## src/rtl/wb_arb_pkg.sv

```systemverilog
// Shared types and sizing helpers for the Wishbone classic arbiter.
package wb_arb_pkg;

   // Arbiter FSM states.
   typedef enum logic [1:0] {
      IDLE    = 2'd0,
      GRANTED = 2'd1,
      ABORT   = 2'd2
   } arb_state_e;

   // Width of a controller index. It is never narrower than one bit.
   function automatic int idx_width(input int num_ctrl);
      return (num_ctrl > 1) ? $clog2(num_ctrl) : 1;
   endfunction

   // Width of the watchdog counter. It can hold the value timeout itself.
   function automatic int wd_width(input int timeout);
      return (timeout > 0) ? $clog2(timeout + 1) : 1;
   endfunction

endpackage

```

## src/rtl/wb_rr_picker.sv

```systemverilog
// Round-robin request picker. The search starts one position past
// last_owner and wraps modulo NUM_CTRL. Returns a one-hot grant and its
// index. Both outputs are zero when no request is present.
module wb_rr_picker
   import wb_arb_pkg::*;
#(
   parameter int NUM_CTRL = 2,
   parameter int IDX_W    = idx_width(NUM_CTRL)
) (
   input  logic [NUM_CTRL-1:0] req,
   input  logic [IDX_W-1:0]    last_owner,
   output logic [NUM_CTRL-1:0] grant,
   output logic [IDX_W-1:0]    index
);

   int   cand;
   logic found;

   // Walk candidates last_owner+1 ... last_owner+NUM_CTRL and take the first requester.
   always_comb begin
      // NOTE: every variable gets a default before any conditional write, so no latch is inferred.
      grant = '0;
      index = '0;
      found = 1'b0;
      cand  = 0;
      for (int i = 1; i <= NUM_CTRL; i++) begin
         cand = int'(last_owner) + i;
         if (cand >= NUM_CTRL) cand = cand - NUM_CTRL;
         for (int k = 0; k < NUM_CTRL; k++) begin
            if (!found && (k == cand) && req[k]) begin
               found    = 1'b1;
               grant[k] = 1'b1;
               index    = IDX_W'(k);
            end
         end
      end
   end

endmodule

```

## src/rtl/wb_classic_arbiter.sv

```systemverilog
// Wishbone classic arbiter. Several controllers share one device.
// Ownership is granted round-robin and then held for the whole bus cycle.
// A watchdog aborts transfers that the device never answers.
module wb_classic_arbiter
   import wb_arb_pkg::*;
#(
   parameter int NUM_CTRL       = 2,
   parameter int DAT_WIDTH      = 8,
   parameter int TIMEOUT_CYCLES = 16
) (
   input  logic                          clk_i,
   input  logic                          rst_ni,
   input  logic [NUM_CTRL-1:0]           c_cyc_i,
   input  logic [NUM_CTRL-1:0]           c_stb_i,
   input  logic [NUM_CTRL-1:0]           c_we_i,
   input  logic [NUM_CTRL*DAT_WIDTH-1:0] c_dat_i,
   output logic [NUM_CTRL-1:0]           c_ack_o,
   output logic [NUM_CTRL-1:0]           c_err_o,
   output logic [NUM_CTRL-1:0]           c_rty_o,
   output logic [DAT_WIDTH-1:0]          c_dat_o,
   output logic                          d_cyc_o,
   output logic                          d_stb_o,
   output logic                          d_we_o,
   output logic [DAT_WIDTH-1:0]          d_dat_o,
   input  logic                          d_ack_i,
   input  logic                          d_err_i,
   input  logic                          d_rty_i,
   input  logic [DAT_WIDTH-1:0]          d_dat_i,
   output logic [NUM_CTRL-1:0]           grant_o,
   output logic                          timeout_o
);

   localparam int                IDX_W    = idx_width(NUM_CTRL);
   localparam int                WD_W     = wd_width(TIMEOUT_CYCLES);
   localparam logic [WD_W-1:0]   WD_LIMIT = WD_W'(TIMEOUT_CYCLES);
   localparam logic [IDX_W-1:0]  LAST_RST = IDX_W'(NUM_CTRL - 1);

   arb_state_e           state_q, state_d;
   logic [IDX_W-1:0]     owner_q, owner_d;
   logic [IDX_W-1:0]     last_q, last_d;
   logic [WD_W-1:0]      wd_q, wd_d;

   logic [NUM_CTRL-1:0]  pick_gnt;
   logic [IDX_W-1:0]     pick_idx;

   logic                 own_cyc, own_stb, own_we;
   logic [DAT_WIDTH-1:0] own_dat;
   logic [NUM_CTRL-1:0]  owner_oh;
   logic                 stall;

   wb_rr_picker #(
      .NUM_CTRL (NUM_CTRL),
      .IDX_W    (IDX_W)
   ) u_picker (
      .req        (c_cyc_i),
      .last_owner (last_q),
      .grant      (pick_gnt),
      .index      (pick_idx)
   );

   // Select the current owner's request signals and decode its one-hot position.
   always_comb begin
      own_cyc  = 1'b0;
      own_stb  = 1'b0;
      own_we   = 1'b0;
      own_dat  = '0;
      owner_oh = '0;
      for (int k = 0; k < NUM_CTRL; k++) begin
         if (owner_q == IDX_W'(k)) begin
            own_cyc     = c_cyc_i[k];
            own_stb     = c_stb_i[k];
            own_we      = c_we_i[k];
            own_dat     = c_dat_i[k*DAT_WIDTH +: DAT_WIDTH];
            owner_oh[k] = 1'b1;
         end
      end
   end

   // Drive the device and the controller responses from the current state.
   always_comb begin
      d_cyc_o   = 1'b0;
      d_stb_o   = 1'b0;
      d_we_o    = 1'b0;
      d_dat_o   = '0;
      c_ack_o   = '0;
      c_err_o   = '0;
      c_rty_o   = '0;
      grant_o   = '0;
      timeout_o = 1'b0;
      c_dat_o   = d_dat_i;
      case (state_q)
         GRANTED: begin
            d_cyc_o = own_cyc;
            d_stb_o = own_stb;
            d_we_o  = own_we;
            d_dat_o = own_dat;
            c_ack_o = owner_oh & {NUM_CTRL{d_ack_i}};
            c_err_o = owner_oh & {NUM_CTRL{d_err_i}};
            c_rty_o = owner_oh & {NUM_CTRL{d_rty_i}};
            grant_o = owner_oh;
         end
         ABORT: begin
            c_err_o   = owner_oh;
            grant_o   = owner_oh;
            timeout_o = 1'b1;
         end
         default: ;
      endcase
   end

   // The device is being strobed and has not answered in this cycle.
   assign stall = d_cyc_o && d_stb_o && !d_ack_i && !d_err_i && !d_rty_i;

   // Next-state logic covers arbitration, the bus lock, the watchdog abort and release.
   always_comb begin
      state_d = state_q;
      owner_d = owner_q;
      last_d  = last_q;
      wd_d    = '0;
      case (state_q)
         IDLE: begin
            if (|pick_gnt) begin
               state_d = GRANTED;
               owner_d = pick_idx;
            end
         end
         GRANTED: begin
            if (!own_cyc) begin
               state_d = IDLE;
               last_d  = owner_q;
            end else if ((TIMEOUT_CYCLES != 0) && stall && (wd_q == WD_LIMIT)) begin
               state_d = ABORT;
            end else if ((TIMEOUT_CYCLES != 0) && stall) begin
               wd_d = wd_q + 1'b1;
            end
         end
         ABORT: begin
            if (own_cyc) begin
               state_d = GRANTED;
            end else begin
               state_d = IDLE;
               last_d  = owner_q;
            end
         end
         default: begin
            state_d = IDLE;
         end
      endcase
   end

   // State, ownership and watchdog registers. Reset favours controller 0 first.
   always_ff @(posedge clk_i or negedge rst_ni) begin
      if (!rst_ni) begin
         state_q <= IDLE;
         owner_q <= '0;
         last_q  <= LAST_RST;
         wd_q    <= '0;
      end else begin
         // NOTE: non-blocking assignments keep every register sampling pre-edge values.
         state_q <= state_d;
         owner_q <= owner_d;
         last_q  <= last_d;
         wd_q    <= wd_d;
      end
   end

endmodule

```

## config.mk

```make
export PLATFORM = asap7
export DESIGN_NAME = wb_classic_arbiter
export DESIGN_NICKNAME = d
export VERILOG_FILES = /design/src/rtl/wb_arb_pkg.sv /design/src/rtl/wb_rr_picker.sv /design/src/rtl/wb_classic_arbiter.sv
export SDC_FILE = /design/constraint.sdc
export NUM_CORES = 1
export LEC_CHECK = 0
export BUFFER_PORTS_ARGS = -buffer_cell BUFx2_ASAP7_75t_R
export CORE_ASPECT_RATIO = 1.25
export CORE_MARGIN = 1
export CORE_UTILIZATION = 39
export CORNER = BC
export DETAILED_ROUTE_END_ITERATION = 8
export HOLD_SLACK_MARGIN = 8.0
export PLACE_DENSITY = 0.83
export SLEW_MARGIN = 10
export SYNTH_ARGS = -nofsm -noshare
export SYNTH_HDL_FRONTEND = slang
export SYNTH_SLANG_ARGS = --single-unit
```

## constraint.sdc

```tcl
# times in ps, capacitances in fF
create_clock -name clk_i -period 180 [get_ports clk_i]
set_clock_uncertainty 10 [all_clocks]
set_input_delay 36 -clock clk_i [delete_from_list [all_inputs] [get_ports clk_i]]
set_output_delay 36 -clock clk_i [all_outputs]
set_load 5 [all_outputs]
```

## asap7_excerpts/config.mk

```make
# Some lines of asap7/config.mk
# The design's config.mk overrides what is set with ?=.
export DONT_USE_CELLS          = *x1p*_ASAP7* *xp*_ASAP7*
export DONT_USE_CELLS          += SDF* ICG*
export IO_PLACER_H             ?= M4
export IO_PLACER_V             ?= M5
export PLACE_DENSITY ?= 0.60
export MIN_ROUTING_LAYER       ?= M2
export MIN_CLK_ROUTING_LAYER   ?= M4
export MAX_ROUTING_LAYER       ?= M7
```

## asap7_excerpts/tech.lef

```lef
# Some lines of asap7/lef/asap7_tech_1x_201209.lef
LAYER M1
  TYPE ROUTING ;
  DIRECTION VERTICAL ;
  PITCH 0.036 ;
  WIDTH 0.018 ;
END M1
LAYER M2
  TYPE ROUTING ;
  DIRECTION HORIZONTAL ;
  WIDTH 0.018 ;
  PITCH 0.045 0.036 ;
END M2
LAYER M3
  TYPE ROUTING ;
  DIRECTION VERTICAL ;
  PITCH 0.036 ;
  WIDTH 0.018 ;
END M3
LAYER M4
  TYPE ROUTING ;
  DIRECTION HORIZONTAL ;
  PITCH 0.048 ;
  WIDTH 0.024 ;
END M4
LAYER M5
  TYPE ROUTING ;
  DIRECTION VERTICAL ;
  PITCH 0.048 ;
  WIDTH 0.024 ;
END M5
LAYER M6
  TYPE ROUTING ;
  DIRECTION HORIZONTAL ;
  PITCH 0.064 ;
  WIDTH 0.032 ;
END M6
LAYER M7
  TYPE ROUTING ;
  DIRECTION VERTICAL ;
  PITCH 0.064 ;
  WIDTH 0.032 ;
  TYPE ROUTING ;
  DIRECTION VERTICAL ;
END M7
# Some lines of asap7/lef/asap7sc7p5t_28_R_1x_220121a.lef
SITE asap7sc7p5t
  CLASS CORE ;
  SIZE 0.054 BY 0.270 ;
END asap7sc7p5t
```

## asap7_excerpts/setRC.tcl

```tcl
# Some lines of asap7/setRC.tcl
# Resistance in kohm and capacitance in fF, per um of wire. Final timing uses extracted values instead.
set_layer_rc -layer M2 -resistance 4.62311E-02 -capacitance 1.84542E-01
set_layer_rc -layer M3 -resistance 3.63251E-02 -capacitance 1.53955E-01
set_layer_rc -layer M4 -resistance 2.03083E-02 -capacitance 1.89434E-01
set_layer_rc -layer M5 -resistance 1.93005E-02 -capacitance 1.71593E-01
set_layer_rc -layer M6 -resistance 1.18619E-02 -capacitance 1.76146E-01
set_layer_rc -layer M7 -resistance 1.25311E-02 -capacitance 1.47030E-01
set_wire_rc -signal -resistance 3.23151E-02 -capacitance 1.73323E-01
set_wire_rc -clock -resistance 5.13971E-02 -capacitance 1.44549E-01
```

## asap7_excerpts/cells.lib

```liberty
/* Excerpt of the cell library that the flow read, with its values unchanged. It holds, for a
   selection of cell families, the type with the most total area after synthesis of the first run.
   Some cells of the worst setup path after layout of the first run are included. Delay tables are
   given for some arcs of that path. Where several tables fit an arc's edges, the slowest sets its
   delay; tables that set no delay on this path are left out. All files have the units and
   conditions of the first. Other cells, attributes and tables are omitted. */
/* asap7/lib/NLDM/asap7sc7p5t_AO_RVT_FF_nldm_211120.lib.gz */
library (asap7sc7p5t_AO_RVT_FF_nldm_211120) {
  delay_model : table_lookup;
  capacitive_load_unit (1,ff);
  leakage_power_unit : "1pW";
  time_unit : "1ps";
  voltage_unit : "1V";
  nom_temperature : 0;
  nom_voltage : 0.77;
  operating_conditions (PVT_0P77V_0C) {
    process : 1;
    temperature : 0;
    voltage : 0.77;
  }
  lu_table_template (delay_template_7x7_x1) {
    variable_1 : input_net_transition;
    variable_2 : total_output_net_capacitance;
  }
  cell (AO21x1_ASAP7_75t_R) {
    area : 0.08748;
    leakage_power () {
      value : 82.0151;
    }
    pin (Y) {
      direction : output;
      function : "(A1 * A2) + (B)";
      max_capacitance : 46.08;
      timing () {
        related_pin : "B";
        timing_sense : positive_unate;
        timing_type : combinational;
        when : "(!A1 * A2)";
        cell_fall (delay_template_7x7_x1) {
          index_1 ("5, 10, 20, 40, 80, 160, 320");
          index_2 ("0.72, 1.44, 2.88, 5.76, 11.52, 23.04, 46.08");
          values ( \
            "14.9859, 17.1689, 20.9613, 27.8794, 41.2786, 67.9014, 121.083", \
            "16.1007, 18.2854, 22.0666, 28.9953, 42.4014, 69.0261, 122.209", \
            "18.1893, 20.3957, 24.1997, 31.1317, 44.5267, 71.1549, 124.335", \
            "21.4145, 23.7052, 27.5874, 34.5734, 48.0512, 74.688, 127.859", \
            "26.231, 28.6314, 32.6428, 39.769, 53.2913, 80.0352, 133.199", \
            "33.7709, 36.3984, 40.5847, 47.8101, 61.3779, 88.0961, 141.433", \
            "45.2899, 48.1824, 52.787, 60.49, 74.245, 101.124, 154.347" \
          );
        }
      }
    }
    pin (A1) {
      direction : input;
      capacitance : 0.620008;
    }
    pin (A2) {
      direction : input;
      capacitance : 0.634173;
    }
    pin (B) {
      direction : input;
      capacitance : 0.634463;
    }
  }
}
/* asap7/lib/NLDM/asap7sc7p5t_INVBUF_RVT_FF_nldm_220122.lib.gz */
library (asap7sc7p5t_INVBUF_RVT_FF_nldm_211120) {
  cell (BUFx2_ASAP7_75t_R) {
    area : 0.0729;
    leakage_power () {
      value : 86.9786;
    }
    pin (Y) {
      direction : output;
      function : "A";
      max_capacitance : 92.16;
    }
    pin (A) {
      direction : input;
      capacitance : 0.577042;
    }
  }
}
/* asap7/lib/NLDM/asap7sc7p5t_SIMPLE_RVT_FF_nldm_211120.lib.gz */
library (asap7sc7p5t_SIMPLE_RVT_FF_nldm_250407) {
  lu_table_template (delay_template_7x7) {
    variable_1 : input_net_transition;
    variable_2 : total_output_net_capacitance;
  }
  cell (AND2x2_ASAP7_75t_R) {
    area : 0.08748;
    cell_leakage_power : 91.3895;
    leakage_power () {
      value : 91.3895;
    }
    pin (Y) {
      direction : output;
      function : "(A * B)";
      max_capacitance : 92.16;
      timing () {
        related_pin : "A";
        timing_sense : positive_unate;
        timing_type : combinational;
        cell_fall (delay_template_7x7) {
          index_1 ("5, 10, 20, 40, 80, 160, 320");
          index_2 ("1.44, 2.88, 5.76, 11.52, 23.04, 46.08, 92.16");
          values ( \
            "14.7889, 17.0451, 20.8803, 27.86, 41.3652, 68.1907, 121.715", \
            "16.4898, 18.7461, 22.5859, 29.5735, 43.0813, 69.8785, 123.438", \
            "19.8157, 22.0731, 25.917, 32.9184, 46.4411, 73.2667, 126.787", \
            "25.0816, 27.4386, 31.3662, 38.4146, 51.9648, 78.7589, 132.277", \
            "32.54, 35.0937, 39.1746, 46.3279, 59.9448, 86.7175, 140.217", \
            "43.3031, 46.1448, 50.5439, 57.8752, 71.442, 98.2539, 151.8", \
            "59.4116, 62.6412, 67.507, 75.2738, 89.032, 115.719, 169.205" \
          );
        }
      }
    }
    pin (A) {
      direction : input;
      capacitance : 0.565527;
    }
    pin (B) {
      direction : input;
      capacitance : 0.577011;
    }
  }
}
/* asap7/lib/NLDM/asap7sc7p5t_SEQ_RVT_FF_nldm_220123.lib */
library (asap7sc7p5t_SEQ_RVT_FF_nldm_220123) {
  cell (DFFASRHQNx1_ASAP7_75t_R) {
    area : 0.37908;
    leakage_power () {
      value : 190.671;
    }
    pin (QN) {
      direction : output;
      function : "IQN";
      max_capacitance : 46.08;
    }
    pin (CLK) {
      direction : input;
      capacitance : 0.503152;
    }
    pin (D) {
      direction : input;
      capacitance : 0.623429;
    }
    pin (RESETN) {
      direction : input;
      capacitance : 0.802909;
    }
    pin (SETN) {
      direction : input;
      capacitance : 1.16446;
    }
    ff (IQN,IQNN) {
      clear : "!SETN";
      clocked_on : "CLK";
      next_state : "!D";
      preset : "!RESETN";
    }
  }
}
```

# Word level (Yosys, flattened, before mapping)
# Cells that the tools add are included.
# W data, S select, Z words.
[op_classes] muxes=34 n_bitwise=4 order_cmp=2 n_eq_ne=7 n_reduce_logical=26 addsub=5
[op_table] operator="$eq A2 B32 Y1 const A" n=2
[op_table] operator="$ge A32 B3 Y1 const B" n=2
[op_table] operator="$logic_not A32 Y1" n=2
[op_table] operator="$mux W32" n=2
[op_table] operator="$sub A32 B3 Y32 const B" n=2
[op_table] operator="$mux W5" n=4
[op_table] operator="$mux W1" n=18
[op_table] operator="$mux W8" n=2
[op_table] operator="$logic_and A1 B1 Y1" n=12
[op_table] operator="$mux W2" n=6
[op_table] operator="$and A2 B2 Y2" n=3
[op_table] operator="$logic_not A1 Y1" n=6
[op_table] operator="$pmux W2 S3" n=1
[op_table] operator="$reduce_and A2 Y1" n=3
[op_table] operator="$add A5 B1 Y5 const B" n=1
[op_table] operator="$eq A5 B5 Y1 const B" n=1
[op_table] operator="$pmux W2 S2" n=1
[op_table] operator="$reduce_or A2 Y1" n=2
[op_table] operator="$add A1 B2 Y3 const B" n=1
[op_table] operator="$ne A3 B3 Y1 const B" n=1
[op_table] operator="$add A1 B1 Y2 const B" n=1
[op_table] operator="$eq A2 B1 Y1 const B" n=1
[op_table] operator="$eq A2 B2 Y1 const B" n=1
[op_table] operator="$logic_not A2 Y1" n=1
[op_table] operator="other kinds (2)" n=2
[word_totals] elab_cells=82 regBits=9

# Depth between registers and ports, before layout
# Gate-level depths: netlist of the first run.
[depth] ltp_word=21 mapped_depth=5 depth_no_buf=4

# Modules after synthesis
# From an unflattened synthesis of the first run, not the netlist that was laid out.
[hier_totals] cells_unflattened=102 area_unflattened_um2=11.664
[modules_own_cells] mod="wb_classic_arbiter" seq_area_each_um2=3.412 instances=1 cells_per_inst=98 area_per_inst_um2=11.314
[modules_own_cells] mod="wb_rr_picker" seq_area_each_um2=0.000 instances=1 cells_per_inst=4 area_per_inst_um2=0.350

# Worst setup path before layout of the first run
# Ideal clock, no wire load.
[synth_timing] path_type="reg-to-output" start="register state_q[0]" end="output d_dat_o[0]" n_path_buf=1 setup_slack_ps=-6.1 stages_incl_launch_ff=5 arrival_time_ps=140.1 required_time_ps=134.0 cell_sequence="DFFASRHQNx1 INVx1 AND2x2 BUFx2 AND2x2"
[synth_between] elab_chain_len=2
[synth_rtl] element="start: declaration" line="wb_classic_arbiter.sv:38" rtl="arb_state_e state_q, state_d;"
[synth_rtl] element="start signal: assignment" line="wb_classic_arbiter.sv:160" rtl="state_q <= state_d;"
[synth_rtl] element="$eq A2 B1 Y1" line="wb_classic_arbiter.sv:91" rtl="case (state_q)"
[synth_rtl] element="$mux W8" line="wb_classic_arbiter.sv:91"
[synth_rtl] element="end: declaration" line="wb_classic_arbiter.sv:24" rtl="output logic [DAT_WIDTH-1:0] d_dat_o,"
# Every way passes these cells.

# Final worst setup path of the first run
[layout_timing] start="register owner_q" end="output d_dat_o[2]"
[layout_between] elab_chain_len=2
[layout_rtl] element="start: declaration" line="wb_classic_arbiter.sv:39" rtl="logic [IDX_W-1:0] owner_q, owner_d;"
[layout_rtl] element="start signal: assignment" line="wb_classic_arbiter.sv:161" rtl="owner_q <= owner_d;"
[layout_rtl] element="$mux W8" line="wb_classic_arbiter.sv:69" rtl="if (owner_q == IDX_W'(k)) begin"
[layout_rtl] element="$mux W8" line="wb_classic_arbiter.sv:91"
# Every way passes these cells.

# Use of the excerpt's cells after synthesis of the first run
[synth_cells_by_type] cell="DFFASRHQNx1" n=9 total_area_um2=3.412
[synth_cells_by_type] cell="AND2x2" n=26 total_area_um2=2.274
[synth_cells_by_type] cell="AO21x1" n=12 total_area_um2=1.050
[synth_cells_by_type] cell="BUFx2" n=11 total_area_um2=0.802
[synth_cells_by_type] cell="other types (21)" n=48 total_area_um2=4.724
[synth_cells_by_type] cell="all cells" n=106 total_area_um2=12.262

# Worst setup path after layout of the first run, arc by arc
# Extracted parasitics: loads include the wires, and delays are computed at the effective capacitance, not at the whole load.
[layout_launch] path_type="reg-to-output" launch_clock_arrival_ps=28.1
[layout_path_arcs] cell="DFFASRHQNx1" pins="CLK to QN" edge_in_out="rise to fall" input_wire_delay_ps=0.0 in_slew_ps=12.4 load_fF=4.26 cell_delay_ps=53.4 out_arrival_ps=81.4
[layout_path_arcs] cell="BUFx3" pins="A to Y" edge_in_out="fall to fall" input_wire_delay_ps=0.4 in_slew_ps=35.2 load_fF=5.79 cell_delay_ps=24.2 out_arrival_ps=106.0
[layout_path_arcs] cell="AND2x2" pins="A to Y" edge_in_out="fall to fall" input_wire_delay_ps=1.5 in_slew_ps=15.3 load_fF=1.11 cell_delay_ps=17.7 out_arrival_ps=125.2
[layout_path_arcs] cell="AO21x1" pins="B to Y" edge_in_out="fall to fall" input_wire_delay_ps=0.2 in_slew_ps=6.5 load_fF=1.00 cell_delay_ps=16.1 out_arrival_ps=141.5
[layout_path_arcs] cell="AND2x2" pins="B to Y" edge_in_out="fall to fall" input_wire_delay_ps=0.1 in_slew_ps=8.5 load_fF=1.45 cell_delay_ps=15.0 out_arrival_ps=156.6
[layout_path_arcs] cell="BUFx6f" pins="A to Y" edge_in_out="fall to fall" input_wire_delay_ps=0.1 in_slew_ps=7.5 load_fF=5.51 cell_delay_ps=13.6 out_arrival_ps=170.3
[layout_capture] arrival_time_ps=171.2 required_time_ps=134.0 setup_slack_ps=-37.2

==> run_results.csv, run 1 <==
group,metric,value,unit
clock_tree,path_clk_slew,12,ps
drt,routed_via_density,5.56,
placement,dpl_worst_slack,-6.34,ps
clock_tree,htreeDepth,1,
layout,nNetsFinal,213,
floorplan,die_h,8.27,um
logic_synthesis,yosysSeqAreaShare,0.278,
sta,hold_slack,11.0,ps
global_routing,grt_overflow,0,
global_routing,grt_max_degree,9,
clock_tree,max-clock-path-buffers,2,
run_status,status,"complete, but fails checks",
layout,synthToLayoutAreaGrowth,68.0,%
floorplan,initial_core_util,0.416,
worst_hold_path,hold_class,"input port to asynchronous set/reset pin",
global_routing,gr-usage-all-layers,0.0756,
run_status,violations,"negative setup slack",
drt,initialDrtViolationCount,5,
logic_synthesis,syn-instance-count,106,
sta,worst_slew_pin_slew,36.5,ps
sta,grt_setup_unrepaired,"true",
logic_synthesis,syn-cell-area,12.3,um^2
logic_synthesis,synth_comb_area_leader,"simple AND/OR/NAND/NOR gates",
setup_path,cp-start-kind,"register",
setup_path,cp_max_fo,7,
clock_tree,insertion_delay,29,ps
setup_path,worst_ep_required_time,134,ps
clock_tree,cts_buffers,3,
setup_path,arrival,171,ps
power_and_ir_drop,power.leakage,0.0140,uW
sta,final-setup-viol-count,27,
drt,wl_m3,181,um
layout,num_antenna_cells,0,
sta,fin_crit,217,ps
power_and_ir_drop,power_density,43800,nW/um^2
layout,drive_above_1_share,0.678,
global_routing,grt_pass1_vias,1172,
drt,wl_m2,139,um
sta,max_freq,4600,MHz
sta,finalHoldViolCount,0,
floorplan,die_x,7.02,um
placement,place_congestion,0.505,
drt,drt-pass1-iter-count,2,
sta,fin_crit_sh,1.21,
clock_tree,cts_tree,"done",
drt,wl_per_cell,1.70,um
setup_path,endpoint_kind,"output pin",
sta,setup_slack,-37.2,ps
floorplan,placementRows,22,
run,maxCapViolCount,0,
logic_synthesis,synth-adder-area-share,0,
layout,fin_util,0.698,
clock_tree,ctsRootBufferMaster,"BUFx2",
sta,final_max_slew_viol_count,0,
drt,drtAntennaViolNets,0,
drt,vias,1229,
drt,drt-total-wl,375,um
layout,stdcell_count,221,
logic_synthesis,synth_compound_area_frac,0.190,
drt,wl_m4,45,um
logic_synthesis,synth-xor-area-share,0.0392,
logic_synthesis,yosysWarnings,1,
sta,relSlewSlack,0.886,
logic_synthesis,ys_seq_elements,9,
floorplan,core_area,29.5,um^2
clock_tree,cts_sinks,9,
placement,post-dp-hpwl,259,um
floorplan,dieArea,58.0,um^2
logic_synthesis,syn_area_per_cell,0.116,um^2
placement,place_inst,204,
placement,port_buffers,46,
floorplan,ioPinCount,63,
setup_path,r2r_cells,6,
logic_synthesis,synth-simple-area-share,0.379,
logic_synthesis,yosysUniqueCellTypes,25,
power_and_ir_drop,ir_worst_vdd,0.0266,V
layout,fillCellCount,140,
drt,drc,0,
setup_path,path_class,"register to output pin",
global_routing,grt_pass1_wl,566,um
-- report_power, final --
group | switching (uW) | leakage (uW) | internal [uW] | total, uW
Combinational | 348 | 0.0128 | 410 | 758
Sequential | 16.0 | 0.000951 | 72.5 | 88.6
Clock | 26.3 | 0.000174 | 29.4 | 55.7
-- registers in the layout, summed over array words and instances (netlist names) --
register	flops
last_q	1
state_q	2
wd_q	5
owner_q	1
-- cells in the mapped netlist --
cell type,number,area share
XNOR2x2,1,0.013
AND5x1,1,0.0095
AND5x2,1,0.024
NAND2x1,4,0.029
AO21x1,12,0.086
OAI21x1,2,0.019
OR3x1,1,0.0071
AND3x2,4,0.033
TIEHIx1,1,0.0036
AO21x2,1,0.0083
AND2x4,1,0.012
AOI21x1,3,0.029
NOR2x1,3,0.021
BUFx2,11,0.065
AND4x1,1,0.0083
BUFx6f,1,0.012
AND3x1,6,0.043
OA21x2,1,0.0083
DFFASRHQNx1,9,0.28
INVx1,9,0.032
OA211x2,3,0.029
OR2x2,1,0.0071
OA33x2,1,0.012
XOR2x2,2,0.026
AND2x2,26,0.19
-- cell families (layout without fill, tap and decap cells) --
kind of cell           after synthesis  after routing
AND/OR/NAND/NOR                     49             50
AO/OA/AOI/OAI                       23             23
other                                1              9
buffers and inverters               21             83
XOR/XNOR                             3              3
flip-flops                           9              9
-- layout make-up --
class | count | area [um^2] | area share
clock buffer | 4 | 0.292 | 0.0142
inverter | 9 | 0.452 | 0.0219
multi-input combinational | 76 | 8.02 | 0.389
sequential | 9 | 3.41 | 0.166
tap | 44 | 1.28 | 0.0623
tie | 9 | 0.394 | 0.0191
timing repair buffer | 70 | 6.75 | 0.328
-- routing by layer --
metal,up-vias,GRT usage
M3,95,0.156
M5,2,0.0204
M2,635,0.167
M7,-,0
M1,477,-
M4,20,0.0237
M6,0,0.00114
-- critical path, stage by stage, from the launching register on --
cell and delay, ps:
DFFASRHQNx1 53, BUFx3 24, AND2x2 18, AO21x1 16
AND2x2 15, BUFx6f 14
-- stage by stage --
step | cell area [um^2] | TNS (ps) | power (uW)
6_report | 20.6 | -618 | 902
5_1_grt | 20.6 | -722 | 925
4_1_cts | 20.2 | -568 | 879
3_5_place_dp | 17.5 | -76.9 | 668
3_3_place_gp | 17.5 | -41.8 | 661
2_1_floorplan | 12.7 | 0 | 527
-- final timing paths --
| kind | from | to | slack (ps) |
|---|---|---|---|
| min in group clk_i | c_cyc_i[1] | owner_q$_DFFE_PN0P_ | 18 |
| worst min-delay path | rst_ni | last_q$_DFFE_PN1P_ | 11 |
| max in group asynchronous | rst_ni | owner_q$_DFFE_PN0P_ | 117 |
| worst max register to register | owner_q$_DFFE_PN0P_ | wd_q[3]$_DFF_PN0_ | -14 |
| worst min register to register | last_q$_DFFE_PN1P_ | last_q$_DFFE_PN1P_ | 41 |
| worst max-delay path | owner_q$_DFFE_PN0P_ | d_dat_o[2] | -37 |
-- what timing repair did --
action | CTS | global route
setup buffers | 5 | 4
endpoints found under the setup margin | 24 | 27
pin swaps | 12 | 8
hold endpoints to repair | 9 | 0
cloned | 2 | 0
hold buffers | 3 | 0
resized for setup | 63 | 2
-- placed cells by master, fill, tap and decap left out, types with 2 or more instances in the layout --
| master | Yosys | final |
|---|---|---|
| AOI21x1 | 3 | 3 |
| AO21x1 | 12 | 12 |
| OA211x2 | 3 | 3 |
| NOR2x1 | 3 | 3 |
| AND2x4 | 1 | 9 |
| BUFx2 | 11 | 33 |
| TIEHIx1 | 1 | 9 |
| INVx2 | 0 | 2 |
| DFFASRHQNx1 | 9 | 9 |
| AND3x2 | 4 | 4 |
| INVx1 | 9 | 6 |
| XOR2x2 | 2 | 2 |
| BUFx6f | 1 | 18 |
| AND2x2 | 26 | 19 |
| BUFx3 | 0 | 23 |
| OAI21x1 | 2 | 2 |
| NAND2x1 | 4 | 4 |
| AND3x1 | 6 | 6 |
Power figures use the tool's default switching activity.
==> run 2, diff against run 1 <==
--- a/config.mk
+++ b/config.mk
@@ -8,11 +8,11 @@
 export BUFFER_PORTS_ARGS = -buffer_cell BUFx2_ASAP7_75t_R
 export CORE_ASPECT_RATIO = 1.25
 export CORE_MARGIN = 1
-export CORE_UTILIZATION = 39
+export CORE_UTILIZATION = 30
 export CORNER = BC
 export DETAILED_ROUTE_END_ITERATION = 8
 export HOLD_SLACK_MARGIN = 8.0
-export PLACE_DENSITY = 0.83
+export PLACE_DENSITY = 0.68
 export SLEW_MARGIN = 10
 export SYNTH_ARGS = -nofsm -noshare
 export SYNTH_HDL_FRONTEND = slang
==> run 2 against run 1 <==
The run still ends with negative setup slack unresolved. Die area rose by 22%. Clock power fell by 2%. Sequential power barely moved. Cell count rose by 3.2%. Critical path type unchanged. Largest cell class unchanged.
==> run_results.csv, run 2 (synthesized netlist as in run 1, its figures left out) <==
group,metric,value,unit
run_status,status,"complete, but fails checks",
run_status,violations,"negative setup slack",
setup_path,cp_common_cell,"BUFx3",
power_and_ir_drop,ir_worst_vdd,0.0175,V
setup_path,path_class,"register to output pin",
clock_tree,insertion_delay,28,ps
sta,worst_slew_pin_slew,36.9,ps
sta,grt_setup_unrepaired,"true",
sta,fin_crit_sh,1.19,
placement,place_congestion,0.483,
global_routing,grt_util_m4,0.0201,
clock_tree,max-clock-path-buffers,2,
drt,vias,1173,
global_routing,grt_overflow,0,
setup_path,crit_slowest_cell,"DFFASRHQNx1",
worst_hold_path,hold_class,"input port to asynchronous set/reset pin",
global_routing,grt_pass1_wl,527,um
drt,drt-total-wl,336,um
placement,place_inst,213,
setup_path,path_delay_family,"flip-flops",
run,maxCapViolCount,0,
power_and_ir_drop,power_density,43500,nW/um^2
global_routing,gr-usage-all-layers,0.0574,
layout,largest_register_ffs,5,
clock_tree,cts_sinks,9,
setup_path,cp-start-kind,"register",
setup_path,critPathMaxStageDelay,51,ps
floorplan,ioPinCount,63,
setup_path,arrival,169,ps
setup_path,endpoint_kind,"output pin",
layout,nNetsFinal,212,
global_routing,grt_pass1_vias,1133,
sta,max_freq,4660,MHz
power_and_ir_drop,p_sw_frac,0.424,
sta,relSlewSlack,0.885,
layout,num_antenna_cells,0,
clock_tree,ctsRootBufferMaster,"BUFx2",
global_routing,use_m3,0.120,
sta,final-setup-viol-count,25,
floorplan,dieArea,70.6,um^2
floorplan,core_area,39.8,um^2
layout,drive_above_1_share,0.676,
global_routing,grt_busiest_layer,"M2",
global_routing,use_m2,0.121,
clock_tree,htreeDepth,1,
power_and_ir_drop,seq_power_share,0.099,
sta,final.setup.tns,-491,ps
placement,port_buffers,46,
drt,drtAntennaViolNets,0,
layout,synthToLayoutAreaGrowth,68.2,%
floorplan,die_x,7.72,um
power_and_ir_drop,p_sw,381,uW
power_and_ir_drop,power_frac_comb,0.840,
clock_tree,cts_tree,"done",
global_routing,grt_max_degree,14,
clock_tree,cts_buffers,3,
setup_path,crit_path_cell_trace,"BUFx3, AND2x4, AO21x2, NAND2x1, INVx1, BUFx3",
sta,final_max_slew_viol_count,0,
floorplan,placementRows,26,
layout,layout_commonest_cell,"BUFx2",
layout,top_register,"wd_q",
power_and_ir_drop,clock_power_share,0.061,
layout,stdcell_count,228,
drt,drc,0,
drt,routed_via_density,5.14,
floorplan,die_h,9.15,um
sta,fin_crit,215,ps
sta,hold_slack,11.7,ps
drt,wl_per_cell,1.47,um
layout,final_cell_mix,"BUFx2, AND2x2, BUFx3",
placement,post-dp-hpwl,261,um
setup_path,worst_ep_required_time,134,ps
power_and_ir_drop,power.leakage,0.0136,uW
floorplan,initial_core_util,0.308,
drt,drt-pass1-iter-count,2,
power_and_ir_drop,power.internal,517,uW
setup_path,cp_max_fo,3,
drt,initialDrtViolationCount,11,
setup_path,critPathBufInv,3,
layout,reg.largest.list,"wd_q: 5 flops, state_q: 2 flops",
clock_tree,path_clk_slew,13,ps
sta,finalHoldViolCount,0,
sta,setup_slack,-34.6,ps
run 2: final cells by class:
| cell class | instances | area (um^2) |
|---|---|---|
| clock buffer | 4 | 0.292 |
| fill | 206 | 19.2 |
| inverter | 9 | 0.452 |
| multi-input combinational | 76 | 7.84 |
| sequential | 9 | 3.41 |
| tap | 52 | 1.52 |
| tie | 9 | 0.394 |
| timing repair buffer | 69 | 6.72 |
run 2: worst min-delay path, delay by kind of cell:
kind	cells	cell delay [ps]
buffers and inverters	3	34
run 2: timing repair:
action / 4_1_cts / 5_1_grt
hold buffers: 3 / 0
gates cloned: 1 / 0
hold endpoints to repair: 9 / 0
setup buffers: 6 / 4
resized for setup: 25 / 41
pin swaps: 8 / 4
setup endpoints to repair: 25 / 27
run 2: metal layers:
layer | routed length [um] | vias up
M7 | 0 | -
M6 | 1 | 0
M5 | 4 | 4
M4 | 39 | 18
M3 | 167 | 66
M2 | 123 | 610
M1 | - | 475
run 2: power groups by stage:
stage | logic (uW) | registers (uW) | clock network, uW
after floorplan | 438 | 88.9 | 0
after global placement | 582 | 87.9 | 0
after detailed placement | 585 | 88.6 | 0
after CTS | 665 | 87.5 | 55.5
after global routing | 778 | 89.8 | 59.5
final | 755 | 88.7 | 54.7
run 2: path summary, 6_finish.rpt:
check                      cells after the start  slack, ps                endpoint           startpoint
min in group clk_i                             2         21     owner_q$_DFFE_PN0P_           c_cyc_i[1]
hold / removal                                 3         12      last_q$_DFFE_PN1P_               rst_ni
max in group asynchronous                      4        116  state_q[1]$_DFFE_PN0P_               rst_ni
setup reg to reg                               6         -6       wd_q[0]$_DFF_PN0_  owner_q$_DFFE_PN0P_
setup / recovery                               6        -35                 d_cyc_o  owner_q$_DFFE_PN0P_
hold reg to reg                                3         42      last_q$_DFFE_PN1P_   last_q$_DFFE_PN1P_
run 2: per-stage QoR:
| stage | total power (uW) | setup WS, ps | util | cell area [um^2] |
|---|---|---|---|---|
| final | 898 | -34.6 | 0.518 | 20.6 |
| after detailed placement | 674 | -3.06 | 0.447 | 17.8 |
| after global placement | 670 | -1.02 | 0.447 | 17.8 |
| after floorplan | 527 | 2.92 | - | 12.7 |
| after global routing | 927 | -41.2 | 0.518 | 20.6 |
| after CTS | 808 | -34.9 | 0.493 | 19.6 |
==> run 3, diff against run 2 <==
--- a/config.mk
+++ b/config.mk
@@ -12,7 +12,7 @@
 export CORNER = BC
 export DETAILED_ROUTE_END_ITERATION = 8
 export HOLD_SLACK_MARGIN = 8.0
-export PLACE_DENSITY = 0.68
+export PLACE_DENSITY_LB_ADDON = 0.1
 export SLEW_MARGIN = 10
 export SYNTH_ARGS = -nofsm -noshare
 export SYNTH_HDL_FRONTEND = slang
--- a/constraint.sdc
+++ b/constraint.sdc
@@ -3,4 +3,4 @@
 set_clock_uncertainty 10 [all_clocks]
 set_input_delay 36 -clock clk_i [delete_from_list [all_inputs] [get_ports clk_i]]
 set_output_delay 36 -clock clk_i [all_outputs]
-set_load 5 [all_outputs]
+set_load 10 [all_outputs]
==> run 3 against run 2 <==
The run still ends with negative setup slack unresolved. Cell count up 1.3%. Clock-buffer cell count did not move. Clock power is 62% higher. Sequential power fell by 2%. Via count is essentially flat. Global-route usage is 0.052 points lower. Sequential cell count stayed put. Combinational power increased by 39%. Critical path type unchanged.
==> run_results.csv, run 3 (synthesized netlist as in run 1, its figures left out) <==
group,metric,value,unit
placement,dpl_worst_slack,-11.3,ps
power_and_ir_drop,ir_worst_vdd,0.0224,V
drt,drt-pass1-iter-count,2,
layout,final_cell_mix,"BUFx2, BUFx3, AND2x4",
drt,wl_m3,167,um
setup_path,startpoint,"owner_q$_DFFE_PN0P_",
clock_tree,cts_tree,"done",
global_routing,grt_pass1_wl,516,um
floorplan,die_h,9.15,um
clock_tree,htreeDepth,1,
run,maxCapViolCount,0,
drt,drc,0,
power_and_ir_drop,power.leakage,0.0163,uW
setup_path,crit_path_cell_trace,"BUFx3, AND2x4, AO21x2, NAND2x2, INVx2, BUFx6f",
layout,reg.largest.list,"wd_q: 5 flops, state_q: 2 flops",
clock_tree,path_clk_slew,15,ps
setup_path,r2r_slack,-12,ps
setup_path,crit_slowest_cell,"DFFASRHQNx1",
drt,wl_per_cell,1.46,um
drt,initialDrtViolationCount,6,
drt,wl_m4,28,um
setup_path,critPathBufInv,3,
drt,wl_m2,120,um
sta,worst_slew_pin_slew,33.5,ps
layout,nNetsFinal,215,
drt,vias,1174,
sta,setup_slack,-38.2,ps
global_routing,grt_pass1_vias,1164,
layout,layout_commonest_cell,"BUFx2",
layout,largest_register_ffs,5,
setup_path,cp-start-kind,"register",
setup_path,crit_cells,6,
floorplan,die_x,7.72,um
sta,grt_setup_unrepaired,"true",
worst_hold_path,hold_class,"input port to asynchronous set/reset pin",
setup_path,arrival,172,ps
layout,num_antenna_cells,0,
power_and_ir_drop,power_density,53800,nW/um^2
clock_tree,max-clock-path-buffers,2,
drt,routed_via_density,5.08,
clock_tree,ctsRootBufferMaster,"BUFx2",
clock_tree,insertion_delay,29,ps
setup_path,worst_ep_required_time,134,ps
sta,max_freq,4580,MHz
drt,drtAntennaViolNets,0,
setup_path,path_delay_family,"flip-flops",
global_routing,grt_overflow,0,
setup_path,rr_endpoint,"state_q[0]$_DFFE_PN0P_",
layout,drive_above_1_share,0.693,
placement,post-dp-hpwl,255,um
layout,top_register,"wd_q",
drt,drt-total-wl,338,um
floorplan,placementRows,26,
sta,final_max_slew_viol_count,0,
setup_path,critPathMaxStageDelay,53,ps
setup_path,endpoint_kind,"output pin",
run_status,status,"complete, but fails checks",
run_status,violations,"negative setup slack",
floorplan,dieArea,70.6,um^2
clock_tree,cts_buffers,3,
placement,place_congestion,0.510,
sta,fin_crit,218,ps
setup_path,r2r_start,"owner_q$_DFFE_PN0P_",
setup_path,cp_max_fo,3,
sta,finalHoldViolCount,0,
sta,relSlewSlack,0.895,
global_routing,gr-usage-all-layers,0.0568,
sta,hold_slack,9.90,ps
sta,fin_crit_sh,1.21,
global_routing,grt_max_degree,12,
floorplan,ioPinCount,63,
setup_path,endpoint,"d_cyc_o",
layout,synthToLayoutAreaGrowth,86.2,%
floorplan,initial_core_util,0.308,
setup_path,path_class,"register to output pin",
clock_tree,cts_sinks,9,
placement,port_buffers,46,
floorplan,core_area,39.8,um^2
setup_path,r2r_cells,7,
sta,final-setup-viol-count,26,
## run 3: layout make-up
type	instances	area [um^2]
Multi-Input combinational cell	76	8.46
Tie cell	9	0.394
Timing Repair Buffer	72	8.15
Clock buffer	4	0.452
Fill cell	226	17.0
Inverter	9	0.452
Sequential cell	9	3.41
Tap cell	52	1.52
## run 3: worst register-to-register path, stage delays in order, from the launching register on
cell         delay, ps
DFFASRHQNx1         53
BUFx3               21
AND2x4              14
AO21x2              21
BUFx3               14
AND5x2              20
BUFx3               17
OAI21x1              8
## run 3: stage by stage
| stage | std cells | instance area [um^2] | power, uW | utilization | setup TNS [ps] |
|---|---|---|---|---|---|
| final | 231 | 22.8 | 1230 | 0.574 | -594 |
| after global routing | 231 | 22.8 | 1260 | 0.574 | -736 |
| after CTS | 230 | 22.2 | 1180 | 0.558 | -608 |
| after detailed placement | 217 | 18.7 | 861 | 0.470 | -112 |
| after global placement | 217 | 18.7 | 858 | 0.470 | -70.9 |
| after floorplan | 114 | 13.3 | 724 | - | -4.56 |
## run 3: how the worst min path moves through the flow
stage,slack (ps),start,end,depth (start not counted)
6_report,10,rst_ni,last_q$_DFFE_PN1P_,3
5_1_grt,9,rst_ni,last_q$_DFFE_PN1P_,3
4_1_cts,9,rst_ni,last_q$_DFFE_PN1P_,3
3_5_place_dp,31,rst_ni,state_q[0]$_DFFE_PN0P_,1
3_3_place_gp,31,rst_ni,state_q[0]$_DFFE_PN0P_,1
2_1_floorplan,0.2,rst_ni,last_q$_DFFE_PN1P_,0
## run 3: repair_timing
action | 4_1_cts | 5_1_grt
pin swaps | 8 | 2
setup endpoints to repair | 27 | 27
resized for setup | 70 | 6
hold endpoints to repair | 9 | 0
setup buffers | 5 | 1
hold buffers | 3 | 0
cloned | 1 | 0
## run 3: where the power goes
group / total (uW) / internal [uW] / switching (uW)
combinational: 1050 / 539 / 514
clock: 88.5 / 59.5 / 29.0
sequential: 87.1 / 72.4 / 14.7
total: 1230 / 670 / 558
## run 3: metal layers
metal  share of wire  GRT usage
M7                 0          0
M6            0.0030    0.00291
M5             0.059     0.0263
M4             0.083     0.0225
M3              0.49      0.121
M2              0.36      0.103
